This design was run with a modified .lib file in place of the original IHP SG13G2 PDK's. Gate delays, capacitances and power were changed (see the excerpt below), so these are not the results of the original IHP SG13G2. The PDK's .lef, .gds and wire RC files are unchanged.

`src/rtl/layer_2_pkg.sv`:
```
// Shared constants and state encoding for the layer-2 activation stage.
// Later layers reuse these through import layer_2_pkg::*.
package layer_2_pkg;

    localparam int ACC_WIDTH = 17;
    localparam int OUT_WIDTH = 8;
    localparam int NUM_LANES = 5;
    localparam int LANE_W    = 3;

    typedef enum logic [1:0] {
        S_ACC   = 2'd0,
        S_PROC  = 2'd1,
        S_OUT   = 2'd2,
        S_CLEAR = 2'd3
    } state_e;

endpackage

```
`src/rtl/relu_shift_sat.sv`:
```
// Bias add, ReLU, arithmetic right shift and positive saturation for one lane.
// Purely combinational; the caller registers the result.
module relu_shift_sat #(
    parameter int ACC_W  = 17,
    parameter int BIAS_W = 8,
    parameter int OUT_W  = 8,
    parameter int SHIFT  = 4
) (
    input  logic signed [ACC_W-1:0]  acc,
    input  logic signed [BIAS_W-1:0] bias,
    output logic signed [OUT_W-1:0]  result
);

    // One extra bit of headroom so the bias add can never wrap.
    localparam int SUM_W = ACC_W + 1;
    localparam logic signed [SUM_W-1:0] MAX_POS = SUM_W'((1 << (OUT_W - 1)) - 1);

    logic signed [SUM_W-1:0] sum_s;
    logic signed [SUM_W-1:0] shifted_s;

    // Sign-extend both operands, add, then clamp into the output range.
    always_comb begin
        sum_s     = {acc[ACC_W-1], acc} + {{(SUM_W - BIAS_W){bias[BIAS_W-1]}}, bias};
        shifted_s = sum_s >>> SHIFT;
        if (sum_s[SUM_W-1]) begin
            result = '0;
        end else if (shifted_s > MAX_POS) begin
            result = MAX_POS[OUT_W-1:0];
        end else begin
            result = shifted_s[OUT_W-1:0];
        end
    end

endmodule

```
`src/rtl/layer_2_5_activate.sv`:
```
// Layer-2 activation stage: counts accumulate pulses, snapshots the five lanes,
// then streams bias+ReLU+shift+saturate results one lane at a time.
module layer_2_5_activate
    import layer_2_pkg::*;
#(
    parameter int BIAS_WIDTH = 8,
    parameter int NUM_INPUTS = 16,
    parameter int SHIFT      = 4
) (
    input  logic                              clk,
    input  logic                              reset,
    input  logic signed [ACC_WIDTH-1:0]       accumulate_1,
    input  logic signed [ACC_WIDTH-1:0]       accumulate_2,
    input  logic signed [ACC_WIDTH-1:0]       accumulate_3,
    input  logic signed [ACC_WIDTH-1:0]       accumulate_4,
    input  logic signed [ACC_WIDTH-1:0]       accumulate_5,
    input  logic                              accumulate_signal,
    input  logic [NUM_LANES*BIAS_WIDTH-1:0]   bias_in,
    output logic signed [OUT_WIDTH-1:0]       out_data,
    output logic                              out_valid,
    input  logic                              out_ready,
    output logic [LANE_W-1:0]                 out_index,
    output logic                              out_last,
    output logic                              acc_clear,
    output logic                              overrun
);

    localparam int CNT_W = (NUM_INPUTS > 1) ? $clog2(NUM_INPUTS) : 1;
    localparam logic [CNT_W-1:0]  CNT_LAST  = CNT_W'(NUM_INPUTS - 1);
    localparam logic [LANE_W-1:0] LAST_LANE = LANE_W'(NUM_LANES - 1);

    state_e                          state_q, state_d;
    logic [CNT_W-1:0]                count_q, count_d;
    logic [LANE_W-1:0]               lane_q, lane_d;
    logic signed [ACC_WIDTH-1:0]     acc_q  [NUM_LANES];
    logic signed [ACC_WIDTH-1:0]     acc_d  [NUM_LANES];
    logic signed [BIAS_WIDTH-1:0]    bias_q [NUM_LANES];
    logic signed [BIAS_WIDTH-1:0]    bias_d [NUM_LANES];
    logic signed [OUT_WIDTH-1:0]     out_data_q, out_data_d;
    logic                            out_valid_q, out_valid_d;
    logic [LANE_W-1:0]               out_index_q, out_index_d;
    logic                            out_last_q, out_last_d;
    logic                            acc_clear_q, acc_clear_d;
    logic                            overrun_q, overrun_d;

    logic signed [ACC_WIDTH-1:0]     acc_in_s [NUM_LANES];
    logic signed [ACC_WIDTH-1:0]     acc_sel_s;
    logic signed [BIAS_WIDTH-1:0]    bias_sel_s;
    logic signed [OUT_WIDTH-1:0]     act_s;

    assign acc_in_s[0] = accumulate_1;
    assign acc_in_s[1] = accumulate_2;
    assign acc_in_s[2] = accumulate_3;
    assign acc_in_s[3] = accumulate_4;
    assign acc_in_s[4] = accumulate_5;

    // Pick the snapshot for the lane currently being processed.
    always_comb begin
        case (lane_q)
            3'd0:    begin acc_sel_s = acc_q[0]; bias_sel_s = bias_q[0]; end
            3'd1:    begin acc_sel_s = acc_q[1]; bias_sel_s = bias_q[1]; end
            3'd2:    begin acc_sel_s = acc_q[2]; bias_sel_s = bias_q[2]; end
            3'd3:    begin acc_sel_s = acc_q[3]; bias_sel_s = bias_q[3]; end
            3'd4:    begin acc_sel_s = acc_q[4]; bias_sel_s = bias_q[4]; end
            default: begin acc_sel_s = '0;       bias_sel_s = '0;        end
        endcase
    end

    relu_shift_sat #(
        .ACC_W  (ACC_WIDTH),
        .BIAS_W (BIAS_WIDTH),
        .OUT_W  (OUT_WIDTH),
        .SHIFT  (SHIFT)
    ) u_relu_shift_sat (
        .acc    (acc_sel_s),
        .bias   (bias_sel_s),
        .result (act_s)
    );

    // Next-state and next-output logic for the pulse-count / stream FSM.
    always_comb begin
        state_d     = state_q;
        count_d     = count_q;
        lane_d      = lane_q;
        acc_d       = acc_q;
        bias_d      = bias_q;
        out_data_d  = out_data_q;
        out_valid_d = out_valid_q;
        out_index_d = out_index_q;
        out_last_d  = out_last_q;
        acc_clear_d = 1'b0;
        // Pulses outside S_ACC belong to no group; flag them and never count them.
        overrun_d   = overrun_q | (accumulate_signal & (state_q != S_ACC));

        case (state_q)
            S_ACC: begin
                if (accumulate_signal) begin
                    if (count_q == CNT_LAST) begin
                        count_d = '0;
                        lane_d  = '0;
                        state_d = S_PROC;
                        for (int i = 0; i < NUM_LANES; i++) begin
                            acc_d[i]  = acc_in_s[i];
                            bias_d[i] = bias_in[i*BIAS_WIDTH +: BIAS_WIDTH];
                        end
                    end else begin
                        count_d = count_q + 1'b1;
                    end
                end else begin
                    count_d = count_q;
                end
            end
            S_PROC: begin
                out_data_d  = act_s;
                out_index_d = lane_q;
                out_last_d  = (lane_q == LAST_LANE);
                out_valid_d = 1'b1;
                state_d     = S_OUT;
            end
            S_OUT: begin
                if (out_valid_q && out_ready) begin
                    out_valid_d = 1'b0;
                    if (lane_q == LAST_LANE) begin
                        state_d     = S_CLEAR;
                        acc_clear_d = 1'b1;
                    end else begin
                        lane_d  = lane_q + 1'b1;
                        state_d = S_PROC;
                    end
                end else begin
                    state_d = S_OUT;
                end
            end
            S_CLEAR: begin
                state_d = S_ACC;
            end
            default: begin
                state_d     = S_ACC;
                out_valid_d = 1'b0;
            end
        endcase
    end

    // State and output registers.
    always_ff @(posedge clk or posedge reset) begin
        if (reset) begin
            state_q     <= S_ACC;
            count_q     <= '0;
            lane_q      <= '0;
            out_data_q  <= '0;
            out_valid_q <= 1'b0;
            out_index_q <= '0;
            out_last_q  <= 1'b0;
            acc_clear_q <= 1'b0;
            overrun_q   <= 1'b0;
            for (int i = 0; i < NUM_LANES; i++) begin
                acc_q[i]  <= '0;
                bias_q[i] <= '0;
            end
        end else begin
            state_q     <= state_d;
            count_q     <= count_d;
            lane_q      <= lane_d;
            out_data_q  <= out_data_d;
            out_valid_q <= out_valid_d;
            out_index_q <= out_index_d;
            out_last_q  <= out_last_d;
            acc_clear_q <= acc_clear_d;
            overrun_q   <= overrun_d;
            acc_q       <= acc_d;
            bias_q      <= bias_d;
        end
    end

    assign out_data  = out_data_q;
    assign out_valid = out_valid_q;
    assign out_index = out_index_q;
    assign out_last  = out_last_q;
    assign acc_clear = acc_clear_q;
    assign overrun   = overrun_q;

endmodule

```
`config.mk`:
```
export PLATFORM = ihp-sg13g2
export DESIGN_NAME = layer_2_5_activate
export DESIGN_NICKNAME = d
export VERILOG_FILES = /design/src/rtl/layer_2_pkg.sv /design/src/rtl/relu_shift_sat.sv /design/src/rtl/layer_2_5_activate.sv
export SDC_FILE = /design/constraint.sdc
export NUM_CORES = 1
export LEC_CHECK = 0
export BUFFER_PORTS_ARGS = -buffer_cell sg13g2_buf_2
export CAP_MARGIN = 25
export CORE_MARGIN = 20
export CORE_UTILIZATION = 30
export DETAILED_ROUTE_END_ITERATION = 7
export LIB_FILES = /design/modified/sg13g2_stdcell_typ_1p20V_25C.lib
export PLACE_DENSITY = 0.47
export SKIP_CTS_REPAIR_TIMING = 1
export SLEW_MARGIN = 20
export SYNTH_ARGS = -nofsm -noshare
export SYNTH_HDL_FRONTEND = slang
export SYNTH_HIERARCHICAL = 1
export SYNTH_SLANG_ARGS = --single-unit
```
`constraint.sdc`:
```
create_clock -name clk -period 9.1 [get_ports clk]
set_input_delay 1.82 -clock clk [delete_from_list [all_inputs] [get_ports clk]]
set_output_delay 1.82 -clock clk [all_outputs]
set_load 0.02 [all_outputs]
```
`ihp-sg13g2_excerpts/config.mk`:
```
# From ihp-sg13g2/config.mk (excerpt)
# The design's config.mk overrides what is set with ?=.
export DONT_USE_CELLS += \
sg13g2_lgcp_1 \
sg13g2_sighold \
sg13g2_slgcp_1 \
sg13g2_dfrbp_2
export IO_PLACER_V ?= Metal2
export IO_PLACER_H ?= Metal3
export MIN_ROUTING_LAYER    ?= Metal2
export MAX_ROUTING_LAYER    ?= Metal5
```
`ihp-sg13g2_excerpts/tech.lef`:
```
# From ihp-sg13g2/lef/sg13g2_tech.lef (excerpt)
LAYER Metal2
  TYPE ROUTING ;
  DIRECTION VERTICAL ;
  PITCH 0.48 ;
  WIDTH 0.20 ;
END Metal2
LAYER Metal3
  TYPE ROUTING ;
  DIRECTION HORIZONTAL ;
  PITCH 0.42 ;
  WIDTH 0.20 ;
END Metal3
LAYER Metal4
  TYPE ROUTING ;
  DIRECTION VERTICAL ;
  PITCH 0.48 ;
  WIDTH 0.20 ;
END Metal4
LAYER Metal5
  TYPE ROUTING ;
  DIRECTION HORIZONTAL ;
  PITCH 0.42 ;
  WIDTH 0.20 ;
END Metal5
# From ihp-sg13g2/lef/sg13g2_stdcell.lef (excerpt)
SITE CoreSite
  CLASS CORE ;
  SIZE 0.48 BY 3.78 ;
END CoreSite
```
`ihp-sg13g2_excerpts/setRC.tcl`:
```
# From ihp-sg13g2/setRC.tcl (excerpt)
# kohm/um and pF/um, for estimates until the routed wires are extracted.
set_layer_rc -layer Metal2 -resistance 2.53519E-03 -capacitance 1.69121E-04
set_layer_rc -layer Metal3 -resistance 1.54329E-03 -capacitance 1.82832E-04
set_layer_rc -layer Metal4 -resistance 6.31424E-04 -capacitance 1.66454E-04
set_layer_rc -layer Metal5 -resistance 6.84051E-04 -capacitance 8.57431E-05
set_wire_rc -signal -resistance 2.07259E-03 -capacitance 1.73072E-04
set_wire_rc -clock -resistance 2.48603E-03 -capacitance 1.44812E-04
```
`ihp-sg13g2_excerpts/modified/cells.lib`:
```
/* modified .lib (not the original values) */
/* An excerpt, not the whole library; the values are the modified ones that the flow read. Cells:
   for some kinds of gate, the type with the most instances after synthesis (run 1). It also covers
   part of the worst setup path after synthesis (run 1). Delay tables are given for some arcs of
   that path, cut to the rows and columns near its slews and loads. Where several tables fit an
   arc's edges, the slowest sets its delay; tables that set no delay on this path are left out. The
   other tables are samples, cut to their first index points. Everything else is left out. */
/* /design/modified/sg13g2_stdcell_typ_1p20V_25C.lib (modified) */
library (sg13g2_stdcell_typ_1p20V_25C) {
  delay_model : table_lookup;
  capacitive_load_unit (1,pf);
  leakage_power_unit : "1pW";
  time_unit : "1ns";
  voltage_unit : "1V";
  input_threshold_pct_fall : 50;
  input_threshold_pct_rise : 50;
  nom_voltage : 1.2;
  output_threshold_pct_fall : 50;
  output_threshold_pct_rise : 50;
  slew_lower_threshold_pct_fall : 20;
  slew_lower_threshold_pct_rise : 20;
  slew_upper_threshold_pct_fall : 80;
  slew_upper_threshold_pct_rise : 80;
  power_lut_template (POWER_7x7ds1) {
    variable_1 : input_transition_time;
    variable_2 : total_output_net_capacitance;
  }
  lu_table_template (TIMING_DELAY_7x7ds1) {
    variable_1 : input_net_transition;
    variable_2 : total_output_net_capacitance;
  }
  power_lut_template (passive_POWER_7x1ds1) {
    variable_1 : input_transition_time;
  }
  cell (sg13g2_a21oi_1) {
    area : 9.072;
    pin (Y) {
      direction : "output";
      function : "!((A1*A2)+B1)";
      timing () {
        related_pin : "A2";
        timing_sense : negative_unate;
        timing_type : combinational;
        cell_fall (TIMING_DELAY_7x7ds1) {
          index_1 ("0.0966, 0.174");
          index_2 ("0.001, 0.0234");
          values ( \
            "0.0855797, 0.207188", \
            "0.107918, 0.245349" \
          );
        }
      }
    }
    pin (A1) {
      direction : "input";
      capacitance : 0.00268239;
    }
    pin (A2) {
      direction : "input";
      capacitance : 0.00271405;
    }
    pin (B1) {
      direction : "input";
      capacitance : 0.00256168;
    }
  }
  cell (sg13g2_a22oi_1) {
    area : 10.8486;
    cell_leakage_power : 158.306;
    pin (Y) {
      direction : "output";
      function : "!((A1*A2)+(B1*B2))";
    }
    pin (A1) {
      direction : "input";
      capacitance : 0.00276221;
    }
    pin (A2) {
      direction : "input";
      capacitance : 0.00275516;
    }
    pin (B1) {
      direction : "input";
      capacitance : 0.0027037;
    }
    pin (B2) {
      direction : "input";
      capacitance : 0.0026837;
    }
  }
  cell (sg13g2_and3_1) {
    area : 12.7008;
    cell_leakage_power : 95.3303;
    pin (X) {
      direction : "output";
      function : "(A*B*C)";
      timing () {
        related_pin : "A";
        timing_sense : positive_unate;
        timing_type : combinational;
        cell_rise (TIMING_DELAY_7x7ds1) {
          index_1 ("0.0186, 0.0966");
          index_2 ("0.001, 0.0234");
          values ( \
            "0.0925974, 0.170473", \
            "0.125351, 0.203753" \
          );
        }
      }
    }
    pin (A) {
      direction : "input";
      capacitance : 0.00266251;
    }
    pin (B) {
      direction : "input";
      capacitance : 0.00264013;
    }
    pin (C) {
      direction : "input";
      capacitance : 0.0026486;
    }
  }
  cell (sg13g2_buf_8) {
    area : 23.5872;
    cell_leakage_power : 457.175;
    pin (X) {
      direction : "output";
      function : "A";
      timing () {
        related_pin : "A";
        timing_sense : positive_unate;
        timing_type : combinational;
        cell_rise (TIMING_DELAY_7x7ds1) {
          index_1 ("0.0186, 0.0966, 0.174");
          index_2 ("0.001, 0.1872");
          values ( \
            "0.0893926, 0.205938", \
            "0.149886, 0.268312", \
            "0.189242, 0.31081" \
          );
        }
      }
      internal_power () {
        related_pin : "A";
        rise_power (POWER_7x7ds1) {
          index_1 ("0.0186, 0.0966, 0.174");
          index_2 ("0.001, 0.1872");
          values ( \
            "0.0450253, 0.0501748", \
            "0.0441384, 0.0477016", \
            "0.0446926, 0.0469558" \
          );
        }
      }
    }
    pin (A) {
      direction : "input";
      capacitance : 0.00796618;
    }
  }
  cell (sg13g2_dfrbpq_1) {
    area : 48.9888;
    cell_leakage_power : 449.254;
    pin (Q) {
      direction : "output";
      function : "IQ";
      timing () {
        related_pin : "CLK";
        timing_sense : non_unate;
        timing_type : rising_edge;
        cell_rise (TIMING_DELAY_7x7ds1) {
          index_1 ("0.0186, 0.0966");
          index_2 ("0.001, 0.0234");
          values ( \
            "0.259478, 0.367783", \
            "0.321846, 0.431105" \
          );
        }
      }
    }
    pin (CLK) {
      direction : "input";
      capacitance : 0.00268659;
      internal_power () {
        rise_power (passive_POWER_7x1ds1) {
          index_1 ("0.0186, 0.0966");
          values ( \
            "0.00961072, 0.00927463" \
          );
        }
      }
    }
    pin (D) {
      direction : "input";
      capacitance : 0.00137703;
    }
    pin (RESET_B) {
      direction : "input";
      capacitance : 0.00493406;
    }
    ff (IQ,IQN) {
      clear : "RESET_B'";
      clocked_on : "CLK";
      next_state : "D";
    }
  }
  cell (sg13g2_inv_1) {
    area : 5.4432;
    cell_leakage_power : 62.3732;
    pin (Y) {
      direction : "output";
      function : "!(A)";
    }
    pin (A) {
      direction : "input";
      capacitance : 0.00335492;
    }
  }
  cell (sg13g2_inv_2) {
    area : 7.2576;
    pin (Y) {
      direction : "output";
      function : "!(A)";
      timing () {
        related_pin : "A";
        timing_sense : negative_unate;
        timing_type : combinational;
        cell_rise (TIMING_DELAY_7x7ds1) {
          index_1 ("0.0966, 0.174, 0.3294");
          index_2 ("0.001, 0.0468");
          values ( \
            "0.059921, 0.225554", \
            "0.0735612, 0.284987", \
            "0.0898443, 0.377515" \
          );
        }
      }
    }
    pin (A) {
      direction : "input";
      capacitance : 0.00663961;
    }
  }
  cell (sg13g2_mux2_1) {
    area : 18.144;
    cell_leakage_power : 229.095;
    pin (X) {
      direction : "output";
      function : "(!S*A0)+(S*A1)";
      timing () {
        related_pin : "A0";
        timing_sense : positive_unate;
        timing_type : combinational;
        cell_fall (TIMING_DELAY_7x7ds1) {
          index_1 ("0.0186, 0.0966, 0.174");
          index_2 ("0.001, 0.0234, 0.039");
          values ( \
            "0.114679, 0.202507, 0.24673", \
            "0.151964, 0.241079, 0.285522", \
            "0.180211, 0.272002, 0.316796" \
          );
        }
      }
      internal_power () {
        related_pin : "S";
        rise_power (POWER_7x7ds1) {
          index_1 ("0.0186, 0.0966");
          index_2 ("0.001, 0.0234");
          values ( \
            "0.00671681, 0.00699845", \
            "0.00664922, 0.00691658" \
          );
        }
      }
    }
    pin (A0) {
      direction : "input";
      capacitance : 0.00261372;
    }
    pin (A1) {
      direction : "input";
      capacitance : 0.00271153;
    }
    pin (S) {
      direction : "input";
      capacitance : 0.00474729;
    }
  }
  cell (sg13g2_nand2_1) {
    area : 7.2576;
    cell_leakage_power : 77.9958;
    pin (Y) {
      direction : "output";
      function : "!(A*B)";
    }
    pin (A) {
      direction : "input";
      capacitance : 0.00303023;
    }
    pin (B) {
      direction : "input";
      capacitance : 0.00312703;
    }
  }
  cell (sg13g2_nand3_1) {
    area : 9.072;
    pin (Y) {
      direction : "output";
      function : "!(A*B*C)";
      timing () {
        related_pin : "A";
        timing_sense : negative_unate;
        timing_type : combinational;
        cell_fall (TIMING_DELAY_7x7ds1) {
          index_1 ("0.0966, 0.174, 0.3294");
          index_2 ("0.001, 0.0234, 0.039");
          values ( \
            "0.0798337, 0.249643, 0.357275", \
            "0.0984782, 0.290178, 0.39994", \
            "0.124368, 0.357888, 0.478543" \
          );
        }
      }
    }
    pin (A) {
      direction : "input";
      capacitance : 0.00302376;
    }
    pin (B) {
      direction : "input";
      capacitance : 0.00315996;
    }
    pin (C) {
      direction : "input";
      capacitance : 0.00312813;
    }
  }
  cell (sg13g2_nor2_1) {
    area : 7.2576;
    cell_leakage_power : 94.5328;
    pin (Y) {
      direction : "output";
      function : "!(A+B)";
    }
    pin (A) {
      direction : "input";
      capacitance : 0.00304068;
    }
    pin (B) {
      direction : "input";
      capacitance : 0.00291906;
    }
  }
  cell (sg13g2_nor2_2) {
    area : 10.8864;
    pin (Y) {
      direction : "output";
      function : "!(A+B)";
      timing () {
        related_pin : "A";
        timing_sense : negative_unate;
        timing_type : combinational;
        cell_rise (TIMING_DELAY_7x7ds1) {
          index_1 ("0.0186, 0.0966, 0.174");
          index_2 ("0.001, 0.0234, 0.039, 0.0648");
          values ( \
            "0.044122, 0.118947, 0.169747, 0.25339", \
            "0.0702555, 0.153326, 0.205017, 0.289134", \
            "0.0835412, 0.180018, 0.234724, 0.320515" \
          );
        }
      }
    }
    pin (A) {
      direction : "input";
      capacitance : 0.00580332;
    }
    pin (B) {
      direction : "input";
      capacitance : 0.00560432;
    }
  }
  cell (sg13g2_o21ai_1) {
    area : 9.072;
    cell_leakage_power : 96.2464;
    pin (Y) {
      direction : "output";
      function : "!((A1+A2)*B1)";
      timing () {
        related_pin : "B1";
        timing_sense : negative_unate;
        timing_type : combinational;
        when : "(!A1 * A2)";
        cell_rise (TIMING_DELAY_7x7ds1) {
          index_1 ("0.0186, 0.0966, 0.174");
          index_2 ("0.001, 0.0234");
          values ( \
            "0.0484909, 0.192147", \
            "0.0924852, 0.272424", \
            "0.115648, 0.339383" \
          );
        }
      }
    }
    pin (A1) {
      direction : "input";
      capacitance : 0.00300068;
    }
    pin (A2) {
      direction : "input";
      capacitance : 0.00297313;
    }
    pin (B1) {
      direction : "input";
      capacitance : 0.00285657;
    }
  }
  cell (sg13g2_or2_1) {
    area : 9.072;
    cell_leakage_power : 85.0223;
    pin (X) {
      direction : "output";
      function : "(A+B)";
      timing () {
        related_pin : "A";
        timing_sense : positive_unate;
        timing_type : combinational;
        cell_rise (TIMING_DELAY_7x7ds1) {
          index_1 ("0.0186, 0.0966, 0.174");
          index_2 ("0.001, 0.0234");
          values ( \
            "0.0958234, 0.20798", \
            "0.159002, 0.272048", \
            "0.199745, 0.314269" \
          );
        }
      }
    }
    pin (A) {
      direction : "input";
      capacitance : 0.00227125;
    }
    pin (B) {
      direction : "input";
      capacitance : 0.00211335;
    }
  }
  cell (sg13g2_tielo) {
    area : 7.2576;
    cell_leakage_power : 60.1619;
    pin (L_LO) {
      direction : "output";
      function : "0";
    }
  }
  cell (sg13g2_xnor2_1) {
    area : 14.5152;
    cell_leakage_power : 181.133;
    pin (Y) {
      direction : "output";
      function : "!(A^B)";
      timing () {
        related_pin : "B";
        timing_sense : positive_unate;
        timing_type : combinational;
        when : "A";
        cell_rise (TIMING_DELAY_7x7ds1) {
          index_1 ("0.174, 0.3294");
          index_2 ("0.001, 0.0234, 0.039");
          values ( \
            "0.208071, 0.326446, 0.400682", \
            "0.259634, 0.382279, 0.456158" \
          );
        }
      }
    }
    pin (A) {
      direction : "input";
      capacitance : 0.00713967;
    }
    pin (B) {
      direction : "input";
      capacitance : 0.00646215;
    }
  }
}
```
The following results are with the modified .lib, not the original.
### Word level (Yosys, flattened, before mapping)

Cells that the tools add are included.
Widths: inputs -> output; s select.

| storage, ports and cells | value |
|---|---|
| flip-flop bits (word level) | 149 |
| bits in latches | 0 |
| bits in writable memories | 0 |
| ROM bits | 0 |
| bits of input ports | 129 |
| output and inout port bits | 15 |
| memories kept | 0 |

| operators by class | value |
|---|---|
| $add $sub $neg | 3 |
| multiply operators | 0 |
| divide/modulo/power cells | 0 |
| order comparisons | 1 |
| eq/ne operators | 12 |
| shift operators | 0 |
| mux-type cells | 20 |
| bitwise gates (word level) | 2 |
| reductions and logical operators | 11 |

Operators by type and width:

| cell | count |
|---|---|
| $pmux 17 s5 | 1 |
| $pmux 8 s5 | 1 |
| $add 17x8->18 | 1 |
| $mux 8 | 2 |
| $gt 14x8->1 const B | 1 |
| $mux 3 | 4 |
| $mux 2 | 4 |
| $ne 2x2->1 const B | 4 |
| $pmux 2 s4 | 1 |
| $eq 3x2->1 const B | 2 |
| $pmux 3 s2 | 1 |
| $reduce_and 2->1 | 3 |
| $reduce_bool 2->1 | 3 |
| $reduce_and 5->1 | 1 |
| $add 4x1->4 const B | 1 |
| $eq 2x2->1 const B | 2 |
| $eq 4x4->1 const B | 1 |
| $mux 1 | 4 |
| $mux 4 | 1 |
| $add 3x1->3 const B | 1 |
| $eq 3x1->1 const B | 1 |
| $eq 3x3->1 const B | 1 |
| $logic_not 3->1 | 1 |
| $reduce_and 3->1 | 1 |
| other kinds (6) | 6 |

### Depth between registers and ports, before layout

Gate-level depths: netlist (run 1).

| depth | value |
|---|---|
| word-level depth | 6 |
| mapped depth | 17 |
| depth with buffers taken out | 13 |

### Modules after synthesis

The synthesis (run 1) kept the hierarchy.

Modules (own cells, without submodules):

| module | times used | cells each | area an instance (um2) | seq. area each (um2) |
|---|---|---|---|---|
| layer_2_5_activate | 1 | 490 | 12598.0 | 7299.3 |
| relu_shift_sat | 1 | 126 | 1373.3 | 0.0 |

### Worst setup path after synthesis (run 1)

OpenSTA, ideal clock, no wires.

| path | value |
|---|---|
| path type | reg-to-reg |
| from | reg lane_q[0] |
| to | reg out_data_q[5], in the netlist out_data[5] |
| library setup time | 207 ps |
| arrival | 3293 ps |
| data required time | 8893 ps |
| setup slack | 5600 ps |
| stages on the path, launching flop included | 17 |
| path buffers | 3 |
| period minus slack after synthesis | 3500 ps |
| cell sequence | dfrbpq_1 -> buf_16 -> inv_8 -> nor2_2 -> buf_8 -> a22oi_1 -> o21ai_1 -> xor2_1 -> nand3_1 -> inv_2 -> a21o_1 -> buf_8 -> nand3_1 -> o21ai_1 -> xnor2_1 -> a21oi_1 -> mux2_1 |

| on the way | value |
|---|---|
| word-level cells in the longest chain between the ends | 6 |
| elaborated cells between the ends (all ways) | 11 |
| classes of those cells | 1 x add/sub; 1 x order compare; 4 x eq/ne; 4 x mux; 1 x reduce/logical |

RTL lines:

| element | line | RTL |
|---|---|---|
| start: declaration | layer_2_5_activate.sv:34 | `logic [LANE_W-1:0] lane_q, lane_d;` |
| start signal: assignment | layer_2_5_activate.sv:163 | `lane_q <= lane_d;` |
| $eq 3x3->1 (tied with other cells) | layer_2_5_activate.sv:59 | `case (lane_q)` |
| $pmux 8 s5 * | layer_2_5_activate.sv:59 |  |
| net bias_sel_s[6] | layer_2_5_activate.sv:48 | `logic signed [BIAS_WIDTH-1:0] bias_sel_s;` |
| $add 17x8->18 * | relu_shift_sat.sv:23 | `sum_s = {acc[ACC_W-1], acc} + {{(SUM_W - BIAS_W){bias[BIAS_W-1]}}, bias};` |
| $gt 14x8->1 | relu_shift_sat.sv:27 | `end else if (shifted_s > MAX_POS) begin` |
| $mux 8 | relu_shift_sat.sv:27 |  |
| $mux 8 * | relu_shift_sat.sv:25 | `if (sum_s[SUM_W-1]) begin` |
| net act_s[5] | layer_2_5_activate.sv:49 | `logic signed [OUT_WIDTH-1:0] act_s;` |
| end signal: assignment | layer_2_5_activate.sv:164 | `out_data_q <= out_data_d;` |
| end: declaration | layer_2_5_activate.sv:39 | `logic signed [OUT_WIDTH-1:0] out_data_q, out_data_d;` |

Mark *: on every way through the listed nets, which the timed path passes. The rest lies on a longest branch.
A chain may end at the register's enable or synchronous reset.

### Final worst setup path (run 1)

| path | value |
|---|---|
| from | reg lane_q[2] |
| to | reg out_data_q[0], in the netlist out_data[0] |

The elaborated chain is that of the path after synthesis.

### The excerpt's cells in the synthesized netlist (run 1)

Cells by type:

| cell | count | area (um2) |
|---|---|---|
| mux2_1 | 177 | 3211.5 |
| dfrbpq_1 | 149 | 7299.3 |
| nand2_1 | 40 | 290.3 |
| a22oi_1 | 38 | 412.2 |
| o21ai_1 | 38 | 344.7 |
| a21oi_1 | 20 | 181.4 |
| buf_8 | 18 | 424.6 |
| or2_1 | 16 | 145.2 |
| xnor2_1 | 11 | 159.7 |
| nor2_1 | 8 | 58.1 |
| nand3_1 | 7 | 63.5 |
| nor2_2 | 5 | 54.4 |
| inv_1 | 5 | 27.2 |
| and3_1 | 4 | 50.8 |
| inv_2 | 1 | 7.3 |
| tielo | 1 | 7.3 |
| types not in the excerpt (24) | 78 | 1233.8 |
| total | 616 | 13971.3 |

### Worst setup path after synthesis (run 1), arc by arc

OpenSTA, ideal clock, no wires.

| start of the path | value |
|---|---|
| path type | reg-to-reg |
| clock arrival at the launching flip-flop | 0.0000 ns |

Arc by arc:

| cell | pins | transitions | input transition (ns) | fanout | load capacitance (pF) | cell delay (ns) |
|---|---|---|---|---|---|---|
| dfrbpq_1 | CLK -> Q | rise -> rise | 0.0000 | 1 | 0.0161 | 0.3176 |
| buf_16 | A -> X | rise -> rise | 0.1248 | 3 | 0.0476 | 0.1792 |
| inv_8 | A -> Y | rise -> fall | 0.0489 | 6 | 0.0200 | 0.0512 |
| nor2_2 | A -> Y | fall -> rise | 0.0339 | 7 | 0.0302 | 0.1479 |
| buf_8 | A -> X | rise -> rise | 0.1592 | 10 | 0.0280 | 0.1993 |
| a22oi_1 | A2 -> Y | rise -> fall | 0.0542 | 1 | 0.0028 | 0.0827 |
| o21ai_1 | A2 -> Y | fall -> rise | 0.0636 | 7 | 0.0230 | 0.4333 |
| xor2_1 | A -> X | rise -> rise | 0.4850 | 3 | 0.0135 | 0.4626 |
| nand3_1 | A -> Y | rise -> fall | 0.3213 | 5 | 0.0182 | 0.3005 |
| inv_2 | A -> Y | fall -> rise | 0.2488 | 3 | 0.0080 | 0.1194 |
| a21o_1 | A2 -> X | rise -> rise | 0.1046 | 1 | 0.0081 | 0.1687 |
| buf_8 | A -> X | rise -> rise | 0.0576 | 6 | 0.0215 | 0.1326 |
| nand3_1 | C -> Y | rise -> fall | 0.0416 | 1 | 0.0028 | 0.0870 |
| o21ai_1 | B1 -> Y | fall -> rise | 0.0867 | 1 | 0.0065 | 0.1299 |
| xnor2_1 | B -> Y | rise -> rise | 0.1907 | 1 | 0.0028 | 0.2229 |
| a21oi_1 | A2 -> Y | rise -> fall | 0.1648 | 1 | 0.0026 | 0.1148 |
| mux2_1 | A0 -> X | fall -> fall | 0.0746 | 1 | 0.0014 | 0.1430 |

| end of the path | value |
|---|---|
| arrival | 3.2926 ns |
| data required time | 8.8926 ns |
| setup slack | 5.6000 ns |

The following results are with the modified .lib, not the original.
==> results.txt, run 1 <==
final hold vios -> 0
Worst-Skew Late Latency -> 0.63 ns
Setup CP Type -> reg -> reg
Setup TNS -> 0 ns
min-delay src -> overrun
Distinct cells, synth -> 40
post-route minimum period -> 4.877 ns
Hold Path Sink -> overrun
nature of the critical path endpoint -> register
wire length on Metal4 -> 379 um
Die Height -> 255.8 um
wire per inst -> 36.62 um
Final setup viols -> 0
antenna cells -> 0
Nets -> 966
Routability Congestion -> 0.5257
Synth Warn # -> 4
violated checks -> max-fanout violations
DR vias -> 5311
RSZ-0062 raised after global routing -> no
DPL Wire Length -> 25.03 mm
die area -> 65440 um^2
share of post-route cells with drive strength above 1 -> 0.2624
# DRC -> 0
Slew Limit Fails -> 0
Min-Delay Path Class -> reg -> reg
area of the core region -> 45620 um^2
Worst Path Arrival -> 5.31 ns
worst ir drop on vdd -> 2.172 mV
CP max stage delay -> 0.76 ns
number of global-route vias before repair -> 6081
CP cell instances -> buf_1 -> nor2_2 -> buf_1 -> a22oi_1 -> o21ai_1 -> buf_1 -> buf_1 -> nor2b_1 -> a22oi_1 -> or4_1 -> nand3_1 -> nor3_1 -> mux2_1 -> nor3_2 -> a21oi_1 -> mux2_1
post-synthesis mux area share -> 0.2370
worst-path maximum fanout -> 8
clock skew -> 0.01146 ns
total track usage -> 0.06303
Compound-Gate Fraction of Synth Area -> 0.07977
CP top delay family -> buffers and inverters
leading cell type in the layout, fill and taps excluded -> mux2_1
number of CTS-inserted buffers -> 49
CP Buf/Inv Count -> 4
Worst setup SP type -> register
max frequency -> 205.0 MHz
Worst Tran Pin Value -> 0.8731 ns
Post-Route WL -> 30.98 mm
CTS tree -> done
WHS -> 0.4480 ns
Core Util, Final -> 0.3600
leakage power -> 1961 nW
Site Rows -> 56
status -> finished with violations
max-fanout violation count -> 1
reg-to-reg endpoint -> out_data[0]
origin of the critical flop-to-flop path -> lane_q[2]
Port Buffer Count -> 143
Metal2 Routed Length -> 15.63 mm
Seq/Total Area, Yosys -> 0.5225
total congestion overflow -> 0
Avg Cell Area, Syn -> 22.68 um^2
number of max-cap violations -> 0
commonest cells after routing, fill and taps aside -> mux2_1, buf_2, dfrbpq_1, buf_1, nand2_1
Starting Density -> 0.3063
most frequent CP cell -> buf_1
flops & latches, synth -> 149
DRT antenna net count -> 0
clock slew at reported path FFs -> 0.05 ns
htree depth -> 5
IO Pins -> 144
Final Cycle Share -> 0.5360
largest net degree at the start of global routing -> 17
P&R area growth vs syn -> 17.54%
clock root cell -> buf_8
hold depth -> 1
area share of and/or/nand/nor cells after synthesis -> 0.06948
XOR/XNOR share of the synthesized area -> 0.01870
slowest CP cell -> o21ai_1
Power, Total -> 3.051 mW
largest family of logic cells by synthesized area -> multiplexers
Reg2Reg Depth -> 16
CP Data Required Time -> 9.53 ns
PwrDens -> 185.8 nW/um^2
Die Width -> 255.8 um
first drt pass iteration count -> 4
number of DRC markers in iteration 0 -> 229
worst-case clock buffer depth -> 3
Slew HR -> 0.6518
Tap Cells -> 0
Synth Net Count -> 745
vias per std cell -> 6.278
Syn Inst Count -> 616
first-pass GRT wire length -> 45.68 mm
Num Clock Sinks -> 149
Metal3 wire len -> 14.98 mm
reg2reg setup slack -> 4.22 ns
Setup WS pre-CTS -> 4.318 ns
final setup margin -> 4.223 ns
antenna violations before repair -> 0
Syn Std Cell Area -> 13970 um^2
## metal layers
layer   vias to the layer above  track usage  share of wire
Metal5                        -            0              0
Metal4                        0            0          0.012
Metal3                       48       0.1088           0.48
Metal2                     2463       0.1471           0.50
Metal1                     2800            -              -
## stage by stage
step / std cells / area [um^2]
6_report: 846 / 16420
5_1_grt: 846 / 16420
4_1_cts: 846 / 16420
3_5_place_dp: 786 / 14820
3_3_place_gp: 786 / 14820
2_1_floorplan: 616 / 13970
## final cells by class
cell class / count / area, um^2
multi-input combinational: 417 / 5659
timing repair buffer: 211 / 1791
sequential: 149 / 7299
fill: 2871 / 29200
tie: 1 / 7.258
clock buffer: 60 / 1604
inverter: 8 / 63.50
## how the worst max path moves through the flow
stage,start,to,slack (ns),cells after the start
floorplan,reset,acc_clear,2.11,1
global placement,accumulate_signal,bias_q[28],4.46,8
detailed placement,accumulate_signal,bias_q[24],4.32,8
CTS,lane_q[2],out_data[1],4.30,16
global route,lane_q[2],out_data[6],3.87,13
finish,lane_q[2],out_data[0],4.22,16
## power by group
part / switching, mW / total [mW] / internal, mW
registers: 0.113 / 1.27 / 1.15
logic: 0.483 / 0.892 / 0.409
clock network: 0.221 / 0.891 / 0.669
total: 0.817 / 3.05 / 2.23
## cell usage after synthesis
master | n | area share
nor2b_1 | 3 | 0.0019
nor3_2 | 1 | 0.0012
inv_1 | 5 | 0.0019
buf_4 | 5 | 0.0052
dfrbpq_1 | 149 | 0.52
inv_4 | 1 | 0.00078
or2_1 | 16 | 0.010
nor3_1 | 4 | 0.0026
inv_2 | 1 | 0.00052
o21ai_1 | 38 | 0.025
nand4_1 | 1 | 0.00078
nand3_1 | 7 | 0.0045
nor2b_2 | 2 | 0.0018
buf_1 | 4 | 0.0021
nor4_1 | 1 | 0.00078
and3_1 | 4 | 0.0036
a21oi_1 | 20 | 0.013
buf_16 | 8 | 0.026
nand2b_1 | 5 | 0.0032
a221oi_1 | 6 | 0.0062
mux2_2 | 5 | 0.0071
tielo | 1 | 0.00052
nor2_2 | 5 | 0.0039
nor2_1 | 8 | 0.0042
inv_8 | 1 | 0.0013
and3_2 | 1 | 0.00091
xor2_1 | 7 | 0.0073
and4_2 | 1 | 0.0012
or4_1 | 2 | 0.0021
a21o_1 | 7 | 0.0064
nand3b_1 | 2 | 0.0018
buf_8 | 18 | 0.030
and2_1 | 3 | 0.0019
a22oi_1 | 38 | 0.030
mux2_1 | 177 | 0.23
buf_2 | 6 | 0.0039
and2_2 | 1 | 0.00078
and4_1 | 1 | 0.0010
xnor2_1 | 11 | 0.011
nand2_1 | 40 | 0.021
## worst reg2reg max path, delay by kind of cell (launching register included)
kind                   cells  stage delay, ns
DFF                        1            0.46
and+or+nand+nor            6            1.06
buffers and inverters      4            1.41
AOI/OAI and AO/OA          4            1.36
muxes                      2            0.40
## state kept, by name, indices dropped and copies added (netlist names)
signal and count:
out_last 1, lane_q 3, state_q 2, acc_q 85, out_valid 1, overrun 1, count_q 4, acc_clear 1
out_index 3, bias_q 40, out_data 8
## logic make-up (layout without fill, tap and decap cells)
family | Yosys count | count (layout)
buf+inv | 49 | 279
mux | 182 | 182
xor+xnor | 18 | 18
other cells | 1 | 1
simple gates | 108 | 108
compound gates | 109 | 109
flops | 149 | 149
Note: power is estimated with default switching activity, not from simulation.
==> run 2, diff against run 1 <==
--- a/config.mk
+++ b/config.mk
@@ -5,13 +5,14 @@
 export SDC_FILE = /design/constraint.sdc
 export NUM_CORES = 1
 export LEC_CHECK = 0
+export ABC_AREA = 1
 export BUFFER_PORTS_ARGS = -buffer_cell sg13g2_buf_2
 export CAP_MARGIN = 25
 export CORE_MARGIN = 20
 export CORE_UTILIZATION = 30
 export DETAILED_ROUTE_END_ITERATION = 7
 export LIB_FILES = /design/modified/sg13g2_stdcell_typ_1p20V_25C.lib
-export PLACE_DENSITY = 0.47
+export PLACE_DENSITY = 0.49
 export SKIP_CTS_REPAIR_TIMING = 1
 export SLEW_MARGIN = 20
 export SYNTH_ARGS = -nofsm -noshare
==> constraint.sdc (replaced) <==
create_clock -name clk -period 3.9 [get_ports clk]
set_input_delay 0.78 -clock clk [delete_from_list [all_inputs] [get_ports clk]]
set_output_delay 0.78 -clock clk [all_outputs]
set_load 0.02 [all_outputs]
The following results are with the modified .lib, not the original.
==> results.txt, run 2 <==
status -> finished with violations
violated checks -> max-fanout violations
flops & latches, synth -> 149 (unchanged)
Seq. cell area -> 7305 um^2 (about the same)
largest cells by area after synthesis -> dfrbpq_1, nand2_1, nand2_2
Core Util, Final -> 0.3705 (+0.01052)
share of post-route cells with drive strength above 1 -> 0.2638 (+0.001429)
first drt pass iteration count -> 4 (unchanged)
# DRC -> 0 (unchanged)
largest family of logic cells by synthesized area -> simple AND/OR/NAND/NOR gates
area share of and/or/nand/nor cells after synthesis -> 0.3240 (+0.2545)
largest net degree at the start of global routing -> 17 (unchanged)
Avg Cell Area, Syn -> 15.94 um^2 (-30%)
Worst-Skew Late Latency -> 0.64 ns (about the same)
Slew Limit Fails -> 0 (unchanged)
Layout fillers -> 3008 (+4.8%)
P&R area growth vs syn -> 20.53%
leakage power -> 1920 nW (-2.1%)
Slew HR -> 0.8404 (+0.1886)
final hold vios -> 0 (unchanged)
commonest cells in the netlist -> nand2_1, dfrbpq_1, nand2_2, a22oi_1, nor2_1
leading area contributor after synthesis -> dfrbpq_1
Final Non-Filler Cells -> 1156 (+37%)
Site Rows -> 56 (unchanged)
Worst setup SP type -> register
Setup CP Type -> reg -> reg
leading cell type in the layout, fill and taps excluded -> nand2_1
commonest cells after routing, fill and taps aside -> nand2_1, buf_2, dfrbpq_1, buf_1, nand2_2
first-pass GRT wire length -> 49.22 mm (+7.7%)
post-synthesis mux area share -> 0.01031 (-0.2267)
Num Clock Sinks -> 149 (unchanged)
DRT antenna net count -> 0 (unchanged)
XOR/XNOR share of the synthesized area -> 0.01237 (-0.006334)
Routability Congestion -> 0.5304 (+0.89%)
cell with the most instances after synthesis -> nand2_1
Cell Count Post-Placement -> 1080 (+37%)
Synth Net Count -> 1013 (+36%)
number of CTS-inserted buffers -> 49 (unchanged)
clock skew -> 0.01748 ns (+0.006023 ns)
clock root cell -> buf_8
DR vias -> 6433 (+21%)
Port Buffer Count -> 143 (unchanged)
die area -> 65890 um^2 (+0.69%)
Worst Tran Pin Value -> 0.4002 ns (-0.4729 ns)
clock slew at reported path FFs -> 0.05 ns (about the same)
RSZ-0062 raised after global routing -> yes
Post-Route WL -> 32.31 mm (+4.3%)
Starting Density -> 0.3074 (+0.001136)
antenna violations before repair -> 0 (unchanged)
Distinct cells, synth -> 32 (-20%)
Compound-Gate Fraction of Synth Area -> 0.05384 (-0.02593)
Seq/Total Area, Yosys -> 0.5182 (-0.004222)
worst ir drop on vdd -> 4.698 mV (+120%)
wire per inst -> 27.95 um (-24%)
antenna cells -> 0 (unchanged)
WHS -> 0.3798 ns (-0.06813 ns)
Area after DPL -> 15230 um^2 (+2.8%)
fin area -> 16980 um^2 (+3.4%)
total track usage -> 0.06599 (+0.002962)
max reg flops -> 85 (unchanged)
area of the core region -> 45820 um^2 (+0.45%)
nature of the critical path endpoint -> register
Most flops, register -> acc_q
max-fanout violation count -> 1 (unchanged)
number of max-cap violations -> 0 (unchanged)
CTS tree -> done
CP Data Required Time -> 4.33 ns (-5.20 ns)
Final Cycle Share -> 0.9184 (+0.3824)
Setup TNS -> 0 ns (unchanged)
ys flop type -> dfrbpq_1
IO Pins -> 144 (unchanged)
number of DRC markers in iteration 0 -> 189 (-17%)
Die Height -> 256.7 um (+0.34%)
Final setup viols -> 0 (unchanged)
Tap Cells -> 0 (unchanged)
htree depth -> 5 (unchanged)
Multi-input gate area -> 5643 um^2 (-0.29%)
Syn Inst Count -> 884 (+44%)
post-route minimum period -> 3.582 ns (-1.296 ns)
PwrDens -> 398.8 nW/um^2 (+110%)
Nets -> 1276 (+32%)
worst-case clock buffer depth -> 3 (unchanged)
Die Width -> 256.7 um (+0.34%)
Synth Warn # -> 4 (unchanged)
Syn Std Cell Area -> 14090 um^2 (+0.82%)
DPL Wire Length -> 25.76 mm (+2.9%)
max frequency -> 279.2 MHz (+36%)
total congestion overflow -> 0 (unchanged)
vias per std cell -> 5.565 (-11%)
number of global-route vias before repair -> 7060 (+16%)
worst-path maximum fanout -> 8 (unchanged)
Worst Path Arrival -> 4.02 ns (-1.29 ns)
Min-Delay Path Class -> in -> reg
Yosys top cell area share -> 0.5182 (-0.004222)
run 2: changes by cell type after synthesis, sizes merged, moves of 8 or more:
cell	previous run	this run
nand2	40	442
mux2	182	8
nor2	13	49
nand3	7	40
o21ai	38	6
inv	8	27
or2	16	1
a22oi	38	51
nor2b	5	17
nor3	5	14
xnor2	11	2
a21oi	20	12
run 2: cells by family (layout without fill, tap and decap cells):
family | count (synthesis) | after routing
AOI/OAI and AO/OA | 72 | 72
xor gates and xnor gates | 12 | 12
buffers and inverters | 72 | 344
DFF | 149 | 149
muxes | 8 | 8
other | 1 | 1
and+or+nand+nor | 570 | 570
run 2: critical path, cell delays in order, from the launching register on:
cell and delay, ns:
dfrbpq_2 0.39, inv_1 0.16, nor3_2 0.23, buf_8 0.23
buf_2 0.19, a22oi_1 0.09, nand3_1 0.09, nor2_1 0.05
nor2_1 0.07, nand2_1 0.08, nand2_2 0.05, nand3_1 0.16
nand2_2 0.10, nand2_2 0.07, nand2_2 0.05, nand3_1 0.10
nand2_2 0.08, nand3_1 0.11, nand2_2 0.07, nand3_1 0.14
nand2_2 0.08, nand2_2 0.07, nand2_2 0.05, nand3_1 0.26
nor3_1 0.20, nor2b_1 0.07, mux2_1 0.13
run 2: per-stage QoR:
stage	worst slack, ns	power, mW
floorplan	0.3170	4.224
global placement	0.2566	4.671
detailed placement	0.2177	4.671
CTS	0.1900	6.777
global route	-0.003666	7.169
finish	0.3181	6.771
run 2: area by class of cell:
class / count / area share
flip-flops and latches: 149 / 0.4302
multi-input cells: 662 / 0.3323
repair buffers: 257 / 0.1312
clock buffers: 60 / 0.09446
inverters: 27 / 0.01133
tie cells: 1 / 0.0004274
run 2: path summary, 6_finish.rpt:
| path | slack [ns] | depth (start not counted) | endpoint | startpoint |
|---|---|---|---|---|
| max | 0.32 | 26 | out_data[2] | lane_q[1] |
| max in group asynchronous | 2.01 | 5 | acc_q[64] | reset |
| min reg2reg | 0.45 | 1 | overrun | overrun |
| min | 0.38 | 3 | acc_q[12] | accumulate_5[12] |
| min in group asynchronous | 1.06 | 3 | bias_q[30] | reset |
| max reg2reg | 0.32 | 26 | out_data[2] | lane_q[1] |
run 2: where the power goes:
group          switching (mW)  total [mW]  internal (mW)
combinational            1.03        1.90          0.868
sequential              0.250        2.78           2.53
clock                   0.529        2.09           1.56
run 2: per-layer routing:
metal,GRT usage,wire (um)
Metal2,0.1529,16600
Metal3,0.1147,15530
Metal4,0,184
Metal5,0,0
==> run 3, diff against run 2 <==
--- a/config.mk
+++ b/config.mk
@@ -8,14 +8,14 @@
 export ABC_AREA = 1
 export BUFFER_PORTS_ARGS = -buffer_cell sg13g2_buf_2
 export CAP_MARGIN = 25
+export CORE_ASPECT_RATIO = 1.1
 export CORE_MARGIN = 20
 export CORE_UTILIZATION = 30
 export DETAILED_ROUTE_END_ITERATION = 7
 export LIB_FILES = /design/modified/sg13g2_stdcell_typ_1p20V_25C.lib
-export PLACE_DENSITY = 0.49
+export PLACE_DENSITY = 0.5
 export SKIP_CTS_REPAIR_TIMING = 1
 export SLEW_MARGIN = 20
 export SYNTH_ARGS = -nofsm -noshare
 export SYNTH_HDL_FRONTEND = slang
-export SYNTH_HIERARCHICAL = 1
 export SYNTH_SLANG_ARGS = --single-unit
The following results are with the modified .lib, not the original.
==> results.txt, run 3 <==
vias per std cell -> 5.792 (+4.1%)
clock share of power -> 0.310 (about the same)
cell with the most instances after synthesis -> dfrbpq_1
number of DRC markers in iteration 0 -> 196 (+3.7%)
htree depth -> 5 (unchanged)
DPL Wire Length -> 22.72 mm (-12%)
Metal2 Routed Length -> 14.19 mm (-14%)
wire length on Metal4 -> 253 um (+38%)
Seq/Total Area, Yosys -> 0.5651 (+0.04685)
Core Util, Final -> 0.3839 (+0.01340)
combinational power share -> 0.271 (-0.009)
Worst-Skew Late Latency -> 0.64 ns (about the same)
sw frac -> 0.2610 (-0.006022)
largest net degree at the start of global routing -> 17 (unchanged)
Post-Route WL -> 28.51 mm (-12%)
Worst Tran Pin Value -> 0.5996 ns (+0.1994 ns)
nature of the critical path endpoint -> register
first-pass GRT wire length -> 41.94 mm (-15%)
clock root cell -> buf_8
Nets -> 1015 (-20%)
Routability Congestion -> 0.5361 (+1.1%)
leading area contributor after synthesis -> dfrbpq_1
Pint -> 4.977 mW (+0.30%)
Final setup viols -> 0 (unchanged)
Num Clock Sinks -> 148 (-0.67%)
post-route minimum period -> 3.538 ns (-0.04352 ns)
Syn Inst Count -> 645 (-27%)
Worst setup SP type -> register
total congestion overflow -> 0 (unchanged)
WHS -> 0.4076 ns (+0.02777 ns)
max frequency -> 282.6 MHz (+1.2%)
Setup TNS -> 0 ns (unchanged)
Die Height -> 256.9 um (about the same)
area of the core region -> 41660 um^2 (-9.1%)
# DRC -> 0 (unchanged)
Syn Std Cell Area -> 12830 um^2 (-8.9%)
DR vias -> 5190 (-19%)
Worst Path Arrival -> 3.98 ns (-0.04 ns)
final hold vios -> 0 (unchanged)
commonest cells after routing, fill and taps aside -> buf_2, dfrbpq_1, mux2_1, nand2_1, buf_1
worst-path maximum fanout -> 8 (unchanged)
clock skew -> 0.01914 ns (+0.001660 ns)
Port Buffer Count -> 142 (-0.70%)
Slew Limit Fails -> 0 (unchanged)
Final Cycle Share -> 0.9073 (-0.01116)
Site Rows -> 56 (unchanged)
leading cell type in the layout, fill and taps excluded -> buf_2
antenna cells -> 0 (unchanged)
Tap Cells -> 0 (unchanged)
Avg Cell Area, Syn -> 19.89 um^2 (+25%)
worst-case clock buffer depth -> 3 (unchanged)
sequential power share -> 0.420 (+0.009)
ys flop type -> dfrbpq_1
wire per inst -> 31.81 um (+14%)
number of CTS-inserted buffers -> 49 (unchanged)
Die Width -> 237.2 um (-7.6%)
Most flops, register -> acc_q
P&R area growth vs syn -> 24.65%
PwrDens -> 421.2 nW/um^2 (+5.6%)
Slew HR -> 0.7609 (-0.07952)
flops & latches, synth -> 148 (-0.67%)
Setup CP Type -> reg -> reg
worst ir drop on vdd -> 5.712 mV (+22%)
first drt pass iteration count -> 4 (unchanged)
CP Data Required Time -> 4.34 ns (about the same)
antenna violations before repair -> 0 (unchanged)
status -> finished with violations
violated checks -> max-fanout violations
share of post-route cells with drive strength above 1 -> 0.2757 (+0.01183)
Synth Net Count -> 774 (-24%)
DRT antenna net count -> 0 (unchanged)
CTS tree -> done
number of max-cap violations -> 0 (unchanged)
Yosys top cell area share -> 0.5651 (+0.04685)
Synth Warn # -> 1 (-3)
total track usage -> 0.06253 (-0.003465)
commonest cells in the netlist -> dfrbpq_1, mux2_1, nand2_1, nor2_1, nand3_1
RSZ-0062 raised after global routing -> no
die area -> 60940 um^2 (-7.5%)
leakage power -> 1729 nW (-9.9%)
largest cells by area after synthesis -> dfrbpq_1, mux2_1, nand2_1
Layout fillers -> 2612 (-13%)
Min-Delay Path Class -> in -> reg
number of global-route vias before repair -> 5860 (-17%)
Distinct cells, synth -> 32 (unchanged)
clock slew at reported path FFs -> 0.04 ns (about the same)
max reg flops -> 85 (unchanged)
Metal3 wire len -> 14.05 mm (-9.5%)
P_sw -> 1.758 mW (-2.8%)
Starting Density -> 0.3080 (+0.0006018)
IO Pins -> 144 (unchanged)
max-fanout violation count -> 1 (unchanged)
[run 3: layout make-up]
cell class | instances | area, um^2 | area share
clock buffers | 61 | 1613 | 0.1009
repair buffers | 219 | 1865 | 0.1166
inverters | 29 | 188.7 | 0.01180
flip-flops and latches | 148 | 7250 | 0.4533
tie cells | 1 | 7.258 | 0.0004538
multi-input cells | 438 | 5069 | 0.3170
[run 3: worst paths after layout]
kind                                to  slack [ns]  cells after the start             from
max                        out_data[5]        0.36                     17        lane_q[1]
min                          acc_q[73]        0.41                      2  accumulate_1[5]
max reg2reg                out_data[5]        0.36                     17        lane_q[1]
min reg2reg                    overrun        0.44                      1          overrun
max in group asynchronous    acc_q[21]        1.93                      5            reset
min in group asynchronous   bias_q[39]        0.87                      3            reset
[run 3: power by group through the flow]
stage                     Combinational, mW  Clock [mW]  Sequential (mW)
after floorplan                        1.39           0             2.78
after global placement                 1.84           0             2.87
final                                  1.82        2.09             2.83
after CTS                              1.85        2.11             2.84
after detailed placement               1.84           0             2.86
after global routing                   2.03        2.19             2.89
[run 3: critical path: stages, from the launching register on]
cell and delay (ns):
dfrbpq_1 0.43, nor3_1 0.40, buf_2 0.37, a22oi_1 0.16
nand4_1 0.15, buf_1 0.34, xnor2_1 0.39, nand3_1 0.20
nand2_2 0.07, nand3_1 0.12, nand2_1 0.10, nand3_1 0.13
nand2_1 0.09, nand2_2 0.08, nand2_2 0.09, nand3_1 0.12
nand2_1 0.07, nand2_1 0.05
[run 3: cells by family after synthesis]
logic type / after synthesis / synth area share
AO/OA/AOI/OAI: 56 / 0.04788
flip-flops: 148 / 0.5651
multiplexers: 122 / 0.1725
buffers and inverters: 58 / 0.03931
other: 1 / 0.0005656
AND/OR/NAND/NOR: 245 / 0.1577
XOR/XNOR: 15 / 0.01697
[run 3: routing by layer]
layer	global-route usage	vias to the layer above	part of all wire
Metal5	0	-	0.00025
Metal4	0	2	0.0089
Metal3	0.1138	42	0.49
Metal2	0.1381	2335	0.50
Metal1	-	2811	-
[run 3: per-stage QoR]
| step | instance area [um^2] | power [mW] | setup WS (ns) | instances |
|---|---|---|---|---|
| 2_1_floorplan | 12830 | 4.171 | 0.3329 | 645 |
| 3_3_place_gp | 14380 | 4.708 | 0.4104 | 835 |
| 3_5_place_dp | 14380 | 4.701 | 0.3673 | 835 |
| 4_1_cts | 15990 | 6.795 | 0.3339 | 896 |
| 5_1_grt | 15990 | 7.112 | 0.06984 | 896 |
| 6_report | 15990 | 6.736 | 0.3617 | 896 |
